<file path="src/rtl/pixel_unpacker.sv">
// ============================================================================
// pixel_unpacker : unpacks RGB888 pixels (4 per 3 x 32-bit words) from AXI4-Stream
// Revision 1.0   : initial release
// ============================================================================
`default_nettype none

module pixel_unpacker #(
  parameter int X_SIZE = 640,
  parameter int Y_SIZE = 480
) (
  input  logic        aclk,
  input  logic        areset,
  input  logic [31:0] in_stream_tdata,
  input  logic [3:0]  in_stream_tkeep,
  input  logic        in_stream_tlast,
  input  logic        in_stream_tuser,
  input  logic        in_stream_tvalid,
  output logic        in_stream_tready,
  output logic [7:0]  out_r,
  output logic [7:0]  out_g,
  output logic [7:0]  out_b,
  output logic [9:0]  out_x,
  output logic [8:0]  out_y,
  output logic        out_sof,
  output logic        out_eol,
  output logic        out_valid,
  input  logic        out_ready,
  output logic        err_sof,
  output logic        err_eol,
  output logic        err_keep,
  input  logic        err_clear
);

  localparam logic [9:0] c_X_LAST = 10'(X_SIZE - 1);
  localparam logic [9:0] c_X_PEN  = 10'(X_SIZE - 2);
  localparam logic [8:0] c_Y_LAST = 9'(Y_SIZE - 1);

  typedef enum logic [0:0] {
    S_WAIT_SOF = 1'b0,
    S_RUN      = 1'b1
  } state_t;

  state_t      r_state;
  logic [1:0]  r_phase;
  logic [15:0] r_res;
  logic        r_pending;
  logic [23:0] r_pend_pix;
  logic        r_pend_early;
  logic [9:0]  r_x;
  logic [8:0]  r_y;
  logic        r_out_valid;
  logic [23:0] r_out_pix;
  logic [9:0]  r_out_x;
  logic [8:0]  r_out_y;
  logic        r_out_sof;
  logic        r_out_eol;
  logic        r_err_sof;
  logic        r_err_eol;
  logic        r_err_keep;

  logic        w_out_free;
  logic        w_tready;
  logic        w_acc;
  logic        w_resync;
  logic        w_use;
  logic [1:0]  w_phase;
  logic [9:0]  w_x;
  logic [8:0]  w_y;
  logic [23:0] w_pix;
  logic        w_line_end;
  logic        w_early;
  logic        w_eol_err;
  logic        w_sof_err;
  logic        w_keep_err;
  logic        w_pend_load;
  logic        w_ld;
  logic [23:0] w_ld_pix;
  logic [9:0]  w_ld_x;
  logic [8:0]  w_ld_y;
  logic        w_frame_done;

  function automatic logic [9:0] f_x_next(input logic [9:0] x);
    return (x == c_X_LAST) ? 10'd0 : x + 10'd1;
  endfunction

  function automatic logic [8:0] f_y_inc(input logic [8:0] y);
    return (y == c_Y_LAST) ? 9'd0 : y + 9'd1;
  endfunction

  function automatic logic [8:0] f_y_adv(input logic [9:0] x, input logic [8:0] y);
    return (x == c_X_LAST) ? f_y_inc(y) : y;
  endfunction

  assign w_out_free = !r_out_valid || out_ready;
  assign w_tready   = !areset && !r_pending && w_out_free;
  assign w_acc      = in_stream_tvalid && w_tready;
  assign w_resync   = w_acc && in_stream_tuser;
  assign w_use      = w_acc && ((r_state == S_RUN) || in_stream_tuser);

  // A start-of-frame word always decodes as the first word of a fresh frame
  assign w_phase = w_resync ? 2'd0  : r_phase;
  assign w_x     = w_resync ? 10'd0 : r_x;
  assign w_y     = w_resync ? 9'd0  : r_y;

  always_comb begin
    w_pix = 24'h0;
    if (w_phase == 2'd0)
      w_pix = in_stream_tdata[23:0];
    else if (w_phase == 2'd1)
      w_pix = {in_stream_tdata[15:0], r_res[7:0]};
    else
      w_pix = {in_stream_tdata[7:0], r_res[15:0]};
  end

  // The phase-2 word carrying the pending pixel at X_SIZE-1 closes the line
  assign w_line_end = (w_phase == 2'd2) && (w_x == c_X_PEN);
  assign w_early    = w_use && in_stream_tlast && !w_line_end;
  assign w_eol_err  = w_use && (in_stream_tlast != w_line_end);
  assign w_sof_err  = w_resync && (r_state == S_RUN) &&
                      ((r_phase != 2'd0) || (r_x != 10'd0) || (r_y != 9'd0));
  assign w_keep_err = w_acc && (in_stream_tkeep != 4'hF);

  assign w_pend_load  = r_pending && w_out_free;
  assign w_ld         = w_use || w_pend_load;
  assign w_ld_pix     = w_use ? w_pix : r_pend_pix;
  assign w_ld_x       = w_use ? w_x : r_x;
  assign w_ld_y       = w_use ? w_y : r_y;
  assign w_frame_done = w_ld && (w_ld_x == c_X_LAST) && (w_ld_y == c_Y_LAST);

  always_ff @(posedge aclk) begin
    if (areset) begin
      r_state      <= S_WAIT_SOF;
      r_phase      <= 2'd0;
      r_res        <= 16'h0;
      r_pending    <= 1'b0;
      r_pend_pix   <= 24'h0;
      r_pend_early <= 1'b0;
      r_x          <= 10'd0;
      r_y          <= 9'd0;
      r_out_valid  <= 1'b0;
      r_out_pix    <= 24'h0;
      r_out_x      <= 10'd0;
      r_out_y      <= 9'd0;
      r_out_sof    <= 1'b0;
      r_out_eol    <= 1'b0;
      r_err_sof    <= 1'b0;
      r_err_eol    <= 1'b0;
      r_err_keep   <= 1'b0;
    end else begin
      if (w_ld) begin
        r_out_valid <= 1'b1;
        r_out_pix   <= w_ld_pix;
        r_out_x     <= w_ld_x;
        r_out_y     <= w_ld_y;
        r_out_sof   <= (w_ld_x == 10'd0) && (w_ld_y == 9'd0);
        r_out_eol   <= (w_ld_x == c_X_LAST);
      end else if (out_ready) begin
        r_out_valid <= 1'b0;
      end

      if (w_use) begin
        r_state <= S_RUN;
        if (w_phase == 2'd0) begin
          r_res <= {8'h00, in_stream_tdata[31:24]};
        end else if (w_phase == 2'd1) begin
          r_res <= in_stream_tdata[31:16];
        end
        if (w_phase == 2'd2) begin
          r_pending    <= 1'b1;
          r_pend_pix   <= in_stream_tdata[31:8];
          r_pend_early <= w_early;
          r_phase      <= 2'd0;
          r_x          <= f_x_next(w_x);
          r_y          <= f_y_adv(w_x, w_y);
        end else if (w_early) begin
          r_phase <= 2'd0;
          r_x     <= 10'd0;
          r_y     <= f_y_inc(w_y);
        end else begin
          r_phase <= w_phase + 2'd1;
          r_x     <= f_x_next(w_x);
          r_y     <= f_y_adv(w_x, w_y);
        end
      end

      if (w_pend_load) begin
        r_pending <= 1'b0;
        if (r_pend_early) begin
          r_x <= 10'd0;
          r_y <= f_y_inc(r_y);
        end else begin
          r_x <= f_x_next(r_x);
          r_y <= f_y_adv(r_x, r_y);
        end
      end

      if (w_frame_done) r_state <= S_WAIT_SOF;

      r_err_sof  <= w_sof_err  ? 1'b1 : (err_clear ? 1'b0 : r_err_sof);
      r_err_eol  <= w_eol_err  ? 1'b1 : (err_clear ? 1'b0 : r_err_eol);
      r_err_keep <= w_keep_err ? 1'b1 : (err_clear ? 1'b0 : r_err_keep);
    end
  end

  assign in_stream_tready = w_tready;
  assign out_r            = r_out_pix[23:16];
  assign out_g            = r_out_pix[15:8];
  assign out_b            = r_out_pix[7:0];
  assign out_x            = r_out_x;
  assign out_y            = r_out_y;
  assign out_sof          = r_out_sof;
  assign out_eol          = r_out_eol;
  assign out_valid        = r_out_valid;
  assign err_sof          = r_err_sof;
  assign err_eol          = r_err_eol;
  assign err_keep         = r_err_keep;

endmodule

`default_nettype wire
</file>
<file path="config.mk">
export PLATFORM = ihp-sg13g2
export DESIGN_NAME = pixel_unpacker
export DESIGN_NICKNAME = d
export VERILOG_FILES = /design/src/rtl/pixel_unpacker.sv
export SDC_FILE = /design/constraint.sdc
export NUM_CORES = 1
export LEC_CHECK = 0
export ABC_AREA = 1
export BUFFER_PORTS_ARGS = -buffer_cell sg13g2_buf_2
export CAP_MARGIN = 15
export CORE_MARGIN = 25
export CORE_UTILIZATION = 55
export DETAILED_ROUTE_END_ITERATION = 8
export PLACE_DENSITY_LB_ADDON = 0.1
export SYNTH_ARGS = -nofsm -noshare
export SYNTH_HDL_FRONTEND = slang
export SYNTH_SLANG_ARGS = --single-unit
</file>
<file path="constraint.sdc">
create_clock -name aclk -period 3.4 [get_ports aclk]
set_input_delay 0.51 -clock aclk [delete_from_list [all_inputs] [get_ports aclk]]
set_output_delay 0.51 -clock aclk [all_outputs]
set_load 0.05 [all_outputs]
</file>
==> results of run 1 <==
==> sequential cells by signal (all words and copies together), names as in the netlist, 2 cells and up <==
signal      flops
r_phase         2
r_y             9
r_res          16
r_pend_pix     24
out_y           9
r_out_pix      24
r_x            10
out_x          10
==> synthesized netlist by cell type <==
cell / instances / area [µm²]
nor2b_1: 22 / 200
nand3b_1: 3 / 38.1
nor2_1: 71 / 515
o21ai_1: 109 / 989
nand2_2: 14 / 152
tiehi: 1 / 7.26
nand2b_1: 6 / 54.4
xnor2_1: 2 / 29.0
nor4_1: 4 / 43.5
a21oi_2: 1 / 14.5
inv_2: 3 / 21.8
nor3_1: 18 / 163
buf_2: 8 / 72.6
nand4_1: 5 / 54.4
a221oi_1: 14 / 203
dfrbpq_1: 113 / 5540
inv_4: 3 / 32.7
and2_1: 3 / 27.2
nor2b_2: 1 / 12.7
buf_1: 32 / 232
nand3_1: 15 / 136
nor2_2: 8 / 87.1
inv_1: 72 / 392
xor2_1: 1 / 14.5
a21oi_1: 125 / 1130
a22oi_1: 6 / 65.1
buf_8: 2 / 47.2
nand2_1: 76 / 552
buf_4: 7 / 102
==> metrics by stage <==
stage,hold slack [ps],power (mW)
6_report,282,4.06
5_1_grt,304,4.17
4_1_cts,287,4.07
3_5_place_dp,279,2.11
3_3_place_gp,277,2.11
2_1_floorplan,269,2.03
==> layout make-up <==
| type | instances | area (µm²) | share of cell area, % |
|---|---|---|---|
| clock buffer | 49 | 1500 | 10.6 |
| clock inverter | 15 | 81.6 | 0.578 |
| timing repair buffer | 151 | 1260 | 8.93 |
| multi-input combinational | 504 | 4490 | 31.7 |
| tie | 113 | 820 | 5.80 |
| sequential | 113 | 5540 | 39.2 |
| inverter | 78 | 446 | 3.16 |
==> cell usage in the layout (no fill, tap or decap), drive strengths merged <==
master  Yosys  final
a21oi     126    126
a221oi     14     14
a22oi       6      6
and2        3      3
buf        49    200
dfrbpq    113    113
inv        78     93
nand2      90     90
nand2b      6      6
nand3      15     15
nand3b      3      3
nand4       5      5
nor2       79     79
nor2b      23     23
nor3       18     18
nor4        4      4
o21ai     109    109
tiehi       1    113
xnor2       2      2
xor2        1      1
==> tightest hold or removal path, stage by stage, from the launching register on <==
cell and delay [ps]:
dfrbpq_1 170, inv_1 30, a21oi_1 50
==> metal layers <==
metal	wire length (µm)	GRT usage [%]
Metal2	14200	26.5
Metal4	1970	1.25
Metal3	9830	12.7
Metal5	20	0
==> worst paths after layout <==
check | end | slack, ps
worst max-delay path | r_out_pix[7]$_SDFFE_PP0P_ | 1560
worst min register to register | out_y[6]$_SDFFE_PP0P_ | 280
worst max register to register | r_out_pix[7]$_SDFFE_PP0P_ | 1590
worst min-delay path | out_y[6]$_SDFFE_PP0P_ | 280
==> power by group through the flow <==
stage,Combinational (mW),Sequential [mW],Clock (mW)
floorplan,0.123,1.91,0
global placement,0.221,1.89,0
detailed placement,0.225,1.89,0
CTS,0.227,1.87,1.97
global route,0.253,1.87,2.04
finish,0.230,1.87,1.96
==> logic make-up after synthesis <==
logic type / synth area share [%]
compound gates: 22.0
simple gates: 18.6
buf+inv: 8.24
flops: 50.7
xor+xnor: 0.398
other cells: 0.0664
==> results.json, run 1 <==
{
  "status": "complete, but fails checks",
  "violations": "fanout limit",
  "rows": 36,
  "wirelength_um": 26100,
  "clkSinkCount": 113,
  "p_sw_mw": 0.737,
  "grt_max_degree": 17,
  "die_h_um": 191,
  "seqPwrFrac_pct": 46.1,
  "port_buffers": 92,
  "setup_violations": 0,
  "ioPinCount": 93,
  "final_area_um2": 14100,
  "syn_area_um2": 10900,
  "skew_ps": 5.07,
  "maxSlewViolCount": 0,
  "reg2regPathDepth": 9,
  "via_per_inst": 5.91,
  "ys_seq_area_share_pct": 50.7,
  "drt-wirelength-per-cell_um": 25.5,
  "overflow": 0,
  "p_leak_nw": 397,
  "gp_congestion": 0.504,
  "num_vias": 6047,
  "drtIter0Drc": 563,
  "clk_latency_ps": 360,
  "antenna_cells": 0,
  "maxSlewHeadroom_pct": 85.8,
  "antenna_left": 0,
  "cp-end-kind": "flip-flop",
  "cp-startpoint": "areset",
  "post-dp-hpwl_um": 20400,
  "ir_drop_mv": 20.7,
  "start_util_pct": 57.3,
  "worst_pin_slew_ps": 356,
  "avgSynthCellArea_um2": 14.7,
  "dr.pass1.iters": 5,
  "hold_class": "flip-flop to flip-flop",
  "area_growth_pct": 29.4,
  "cp.arrival_ps": 2080,
  "cts.path.max_buffers": 3,
  "yosys_warnings": 1,
  "p_sw_share_pct": 18.1,
  "clockPowerShare_pct": 48.2,
  "layout.nets": 1053,
  "place_ws_ps": 1220,
  "finalNonFillerCells": 1023,
  "grt_pass1_wl_um": 40000,
  "p_int_mw": 3.32,
  "synth_cells": 745,
  "core_um2": 19100,
  "worstSetupPathDepth": 10,
  "post-route-period-util_pct": 54.1,
  "path_buf_inv": 3,
  "cts_tree": "built",
  "nFillCells": 891,
  "fmax_mhz": 544,
  "cts_made_buffers": 49,
  "hold_depth": 2,
  "cts.hold.buffers_added": 0,
  "worstPathRequired_ps": 3640,
  "cts_root_buf": "buf_8",
  "htreeDepth": 5,
  "worst_slack_ps": 1560,
  "grt.total_usage_pct": 9.66,
  "final_util_pct": 74.1,
  "min_from": "out_y[6]$_SDFFE_PP0P_",
  "dieArea_um2": 36500,
  "hold_viol": 0,
  "worst_path_max_delay_cell": "nand4_1",
  "critPathLaunchType": "primary input",
  "synth_seq_cells": 113,
  "fanout_violations": 1,
  "comb_power_share_pct": 5.7,
  "dp.cells": 959,
  "path_cells": "buf_2 -> nor2_2 -> nand4_1 -> nand2b_1 -> nand2_1 -> buf_1 -> inv_1 -> a22oi_1 -> o21ai_1 -> a21oi_1",
  "clk_pin_slew_worst_paths_ps": 20,
  "tapCellCount": 0,
  "fp.dieW_um": 191,
  "period_needed_ps": 1840,
  "antenna_found_initial": 0,
  "post-cts-setup-buffers": 0,
  "crit_type": "primary input to flip-flop",
  "cp_top_family": "simple AND/OR/NAND/NOR gates",
  "maxCapViolCount": 0,
  "cts-resized-gates": 0,
  "power.density_nw_per_um2": 287,
  "first_global_vias": 5867,
  "path_max_fanout": 8,
  "placed_cell_area_um2": 12600,
  "setup-tns-final_ps": 0,
  "synth.distinct_cells": 29,
  "slowest_delay_ps": 280,
  "drc": 0,
  "rsz0062_at_grt": "false",
  "reg2reg_from": "r_pending$_SDFFE_PP0P_",
  "drive_above_1_share_pct": 16.7
}
No activity file was read; power rests on OpenSTA's default activity.
==> run 2, diff against run 1 <==
==> constraint.sdc (replaced) <==
create_clock -name aclk -period 1.8 [get_ports aclk]
set_input_delay 0.27 -clock aclk [delete_from_list [all_inputs] [get_ports aclk]]
set_output_delay 0.27 -clock aclk [all_outputs]
set_load 0.05 [all_outputs]
==> run 2 against run 1 <==
Critical path type is now flip-flop to flip-flop. Final area increased by 0.83%. Utilization is 0.62 points higher. Combinational power up 93%. Worst hold slack worse by 200 ps. Critical endpoint is now r_out_pix[17]$_SDFFE_PP0P_. Count of clock-buffer cells in the layout stayed put. The run still ends with fanout limit unresolved.
==> results.json, run 2 (synthesis results as in run 1) <==
{
  "status": "complete, but fails checks",
  "violations": "fanout limit",
  "drc": 0,
  "clkSinkCount": 113,
  "worst_path_max_delay_cell": "nand4_1",
  "clk_latency_ps": 370,
  "final_area_um2": 14300,
  "antenna_cells": 0,
  "final_common_cell": "a21oi_1",
  "final_cell_mix": "a21oi_1 (125), dfrbpq_1 (113), tiehi (113), o21ai_1 (109), buf_2 (100)",
  "period_needed_ps": 1610,
  "placed_cell_area_um2": 12700,
  "clockPowerShare_pct": 48.3,
  "hold_viol": 0,
  "clk_pin_slew_worst_paths_ps": 30,
  "cts_root_buf": "buf_8",
  "start_util_pct": 57.3,
  "reg2regPathDepth": 8,
  "cp.arrival_ps": 1850,
  "antenna_left": 0,
  "path_cells": "nor2_2 -> nand4_1 -> nand2b_1 -> nand2_1 -> buf_1 -> o21ai_1 -> a221oi_1 -> nor2_1",
  "dieArea_um2": 36500,
  "total_power_mw": 7.70,
  "crit_type": "flip-flop to flip-flop",
  "p_int_mw": 6.28,
  "fp.dieW_um": 191,
  "wirelength_um": 26500,
  "slowest_delay_ps": 290,
  "post-cts-setup-buffers": 0,
  "seqPwrFrac_pct": 45.9,
  "rsz0062_at_grt": "false",
  "p_leak_nw": 394,
  "drt-wirelength-per-cell_um": 25.6,
  "fanout_violations": 1,
  "setup-tns-final_ps": 0,
  "worstPathRequired_ps": 2030,
  "post-route-period-util_pct": 89.7,
  "antenna_found_initial": 0,
  "cp-endpoint": "r_out_pix[17]$_SDFFE_PP0P_",
  "nFillCells": 887,
  "port_buffers": 92,
  "setup_violations": 0,
  "cp-startpoint": "r_pending$_SDFFE_PP0P_",
  "ioPinCount": 93,
  "num_vias": 6008,
  "drive_above_1_share_pct": 17.4,
  "maxCapViolCount": 0,
  "layout.nets": 1065,
  "multi_input_area_um2": 4490,
  "fmax_mhz": 619,
  "dr.pass1.iters": 4,
  "area_growth_pct": 30.4,
  "holdWs_ps": 85.7,
  "regArea_um2": 5540,
  "grt_max_degree": 17,
  "worst_pin_slew_ps": 308,
  "cts.path.max_buffers": 3,
  "cp-end-kind": "flip-flop",
  "cts.hold.buffers_added": 0,
  "cts-resized-gates": 0,
  "final_util_pct": 74.7,
  "critPathLaunchType": "flip-flop",
  "reg2reg_setup_slack_ps": 190,
  "first_global_vias": 5963,
  "core_um2": 19100,
  "maxSlewViolCount": 0,
  "cts_made_buffers": 49,
  "via_per_inst": 5.80,
  "comb_power_share_pct": 5.8,
  "tapCellCount": 0,
  "hold_class": "primary input to flip-flop",
  "cts_tree": "built",
  "grt_pass1_wl_um": 40800,
  "p_sw_mw": 1.42,
  "post-dp-hpwl_um": 20600,
  "rows": 36,
  "path_max_fanout": 6,
  "htreeDepth": 5,
  "die_h_um": 191,
  "gp_congestion": 0.498,
  "ir_drop_mv": 12.9,
  "overflow": 0,
  "reg2reg_from": "r_pending$_SDFFE_PP0P_",
  "p_sw_share_pct": 18.4,
  "power.density_nw_per_um2": 540,
  "grt.total_usage_pct": 9.83,
  "top_regs": "r_out_pix (24), r_pend_pix (24), r_res (16)",
  "r2r-end": "r_out_pix[17]$_SDFFE_PP0P_",
  "maxSlewHeadroom_pct": 87.7,
  "drtIter0Drc": 341,
  "skew_ps": 9.84
}
[run 2: changes by cell type in the layout (fill, tap and decap cells not counted), sizes merged]
cell,previous run,this run
buf,200,212
[run 2: power groups by stage]
stage | sequential (mW) | clock [mW] | combinational, mW
global placement | 3.56 | 0 | 0.426
CTS | 3.53 | 3.73 | 0.438
detailed placement | 3.56 | 0 | 0.433
finish | 3.53 | 3.72 | 0.444
global route | 3.54 | 3.88 | 0.489
floorplan | 3.61 | 0 | 0.232
[run 2: cell type report]
type	count	share of cell area, %
clock buffer	49	10.6
inverter	78	3.13
timing repair buffer	163	9.69
tie	113	5.75
multi-input combinational	504	31.5
clock inverter	15	0.573
sequential	113	38.8
[run 2: critical path, delay by kind of cell, from the launching register on]
kind | cells | cell delay (ps)
compound gates | 2 | 250
buf+inv | 1 | 180
simple gates | 5 | 840
flops | 1 | 210
[run 2: per-stage QoR]
| stage | setup slack, ps | std cells |
|---|---|---|
| finish | 185 | 1035 |
| global route | 23.2 | 1035 |
| CTS | 195 | 1035 |
| detailed placement | 93.3 | 971 |
| global placement | 121 | 971 |
| floorplan | 490 | 857 |
[run 2: layer usage]
metal | global-route usage [%] | wire length (µm) | vias to the layer above | share of wire (%)
Metal1 | - | - | 3049 | -
Metal2 | 27.4 | 15100 | 2711 | 57
Metal3 | 13.0 | 9890 | 246 | 37
Metal4 | 0.587 | 1520 | 2 | 5.7
Metal5 | 0 | 6 | - | 0.023
[run 2: worst min path at each step]
stage	start	endpoint	slack, ps	cells after the start
6_report	in_stream_tdata[30]	r_pend_pix[22]$_SDFFE_PP0P_	90	3
5_1_grt	in_stream_tdata[30]	r_pend_pix[22]$_SDFFE_PP0P_	90	3
4_1_cts	in_stream_tdata[30]	r_pend_pix[22]$_SDFFE_PP0P_	70	3
3_5_place_dp	out_y[6]$_SDFFE_PP0P_	out_y[6]$_SDFFE_PP0P_	280	2
3_3_place_gp	out_y[8]$_SDFFE_PP0P_	out_y[8]$_SDFFE_PP0P_	280	2
2_1_floorplan	r_res[14]$_SDFFE_PP0P_	r_res[14]$_SDFFE_PP0P_	270	2
==> run 3, diff against run 2 <==
==> constraint.sdc (replaced) <==
create_clock -name aclk -period 1.9 [get_ports aclk]
set_input_delay 0.285 -clock aclk [delete_from_list [all_inputs] [get_ports aclk]]
set_output_delay 0.285 -clock aclk [all_outputs]
set_load 0.05 [all_outputs]
==> run 3 against run 2 <==
Critical path depth is 1 higher. The flow still finishes with violations (fanout limit). Critical endpoint is now r_out_pix[10]$_SDFFE_PP0P_. Clock power decreased by 5.9%. Total power fell by 5.5%. Via count fell by 0.33%. Non-clock buffer count did not move. Routed wire length shrank 0.68%. Sequential share of layout area barely moved. Final area about the same. Global-route usage hardly changed. Register-to-register slack better by 50 ps. Largest power group unchanged.
==> results.json, run 3 (synthesis results as in run 1) <==
{
  "status": "complete, but fails checks",
  "violations": "fanout limit",
  "grt_pass1_wl_um": 40600,
  "htreeDepth": 5,
  "skew_ps": 6.79,
  "cp.arrival_ps": 1910,
  "final_cell_mix": "a21oi_1 (125), dfrbpq_1 (113), tiehi (113), o21ai_1 (109), buf_2 (100)",
  "post-dp-hpwl_um": 20600,
  "wirelength_um": 26300,
  "clk_latency_ps": 370,
  "dp.cells": 971,
  "clkSinkCount": 113,
  "gp_congestion": 0.504,
  "crit_type": "flip-flop to flip-flop",
  "drtIter0Drc": 443,
  "setup_violations": 0,
  "worst_slack_ps": 233,
  "drive_above_1_share_pct": 17.5,
  "critPathLaunchType": "flip-flop",
  "maxSlewHeadroom_pct": 85.0,
  "first_global_vias": 5952,
  "cts.path.max_buffers": 3,
  "overflow": 0,
  "ioPinCount": 93,
  "dr.pass1.iters": 5,
  "worst_path_max_delay_cell": "nand4_1",
  "holdWs_ps": 114,
  "rows": 36,
  "place_ws_ps": 131,
  "die_h_um": 191,
  "power.density_nw_per_um2": 510,
  "clk_pin_slew_worst_paths_ps": 20,
  "grt.total_usage_pct": 9.79,
  "path_max_fanout": 8,
  "rsz0062_at_grt": "false",
  "drc": 0,
  "top_regs": "r_out_pix (24), r_pend_pix (24), r_res (16)",
  "cts_root_buf": "buf_8",
  "port_buffers": 92,
  "multi_input_area_um2": 4490,
  "slowest_delay_ps": 300,
  "regArea_um2": 5540,
  "antenna_left": 0,
  "area_growth_pct": 30.5,
  "maxSlewViolCount": 0,
  "period_needed_ps": 1670,
  "hold_viol": 0,
  "fanout_violations": 1,
  "total_power_mw": 7.27,
  "post-route-period-util_pct": 87.7,
  "cts-resized-gates": 0,
  "antenna_found_initial": 0,
  "layout.nets": 1065,
  "finalNonFillerCells": 1035,
  "via_per_inst": 5.79,
  "setup-tns-final_ps": 0,
  "num_vias": 5988,
  "cts.hold.buffers_added": 0,
  "ir_drop_mv": 5.25,
  "grt_max_degree": 17,
  "tapCellCount": 0,
  "post-cts-setup-buffers": 0,
  "worst_pin_slew_ps": 377,
  "core_um2": 19100,
  "cp-end-kind": "flip-flop",
  "path_cells": "nor2_2 -> nand4_1 -> nand2b_1 -> nand2_1 -> buf_2 -> buf_1 -> o21ai_1 -> a221oi_1 -> nor2_1",
  "start_util_pct": 57.3,
  "worstPathRequired_ps": 2140,
  "nFillCells": 876,
  "fmax_mhz": 600,
  "placed_cell_area_um2": 12700,
  "drt-wirelength-per-cell_um": 25.4,
  "maxCapViolCount": 0,
  "cts_made_buffers": 49,
  "dieArea_um2": 36500,
  "final_area_um2": 14300,
  "final_common_cell": "a21oi_1",
  "antenna_cells": 0,
  "fp.dieW_um": 191,
  "p_leak_nw": 393,
  "hold_class": "primary input to flip-flop",
  "cts_tree": "built",
  "final_util_pct": 74.8
}
-- run 3: area by class of cell --
class                   instances  area share (%)
clock inverters                15           0.573
flip-flops and latches        113            38.8
clock buffers                  49            10.5
inverters                      78            3.13
multi-input cells             504            31.5
tie cells                     113            5.75
repair buffers                163            9.73
-- run 3: worst paths after layout --
check	depth (start not counted)	endpoint	slack, ps	startpoint
max	9	r_out_pix[10]$_SDFFE_PP0P_	230	r_pending$_SDFFE_PP0P_
min	3	r_pend_pix[22]$_SDFFE_PP0P_	110	in_stream_tdata[30]
max reg2reg	9	r_out_pix[10]$_SDFFE_PP0P_	230	r_pending$_SDFFE_PP0P_
min reg2reg	2	out_y[3]$_SDFFE_PP0P_	290	out_y[3]$_SDFFE_PP0P_
-- run 3: critical path, delay by kind of cell, from the launching register on --
family	cells	cell delay, ps
flops	1	200
simple gates	5	850
compound gates	2	220
buf+inv	2	290
-- run 3: layer usage --
layer / global-route usage [%] / vias up / routed length, µm
Metal1: - / 3043 / -
Metal3: 12.9 / 249 / 9960
Metal4: 0.526 / 2 / 1830
Metal2: 27.5 / 2694 / 14500
Metal5: 0 / - / 23
-- run 3: report_power, final --
part | switching (mW) | internal [mW]
Sequential | 0.0346 | 3.32
Combinational | 0.298 | 0.121
Clock | 0.991 | 2.51
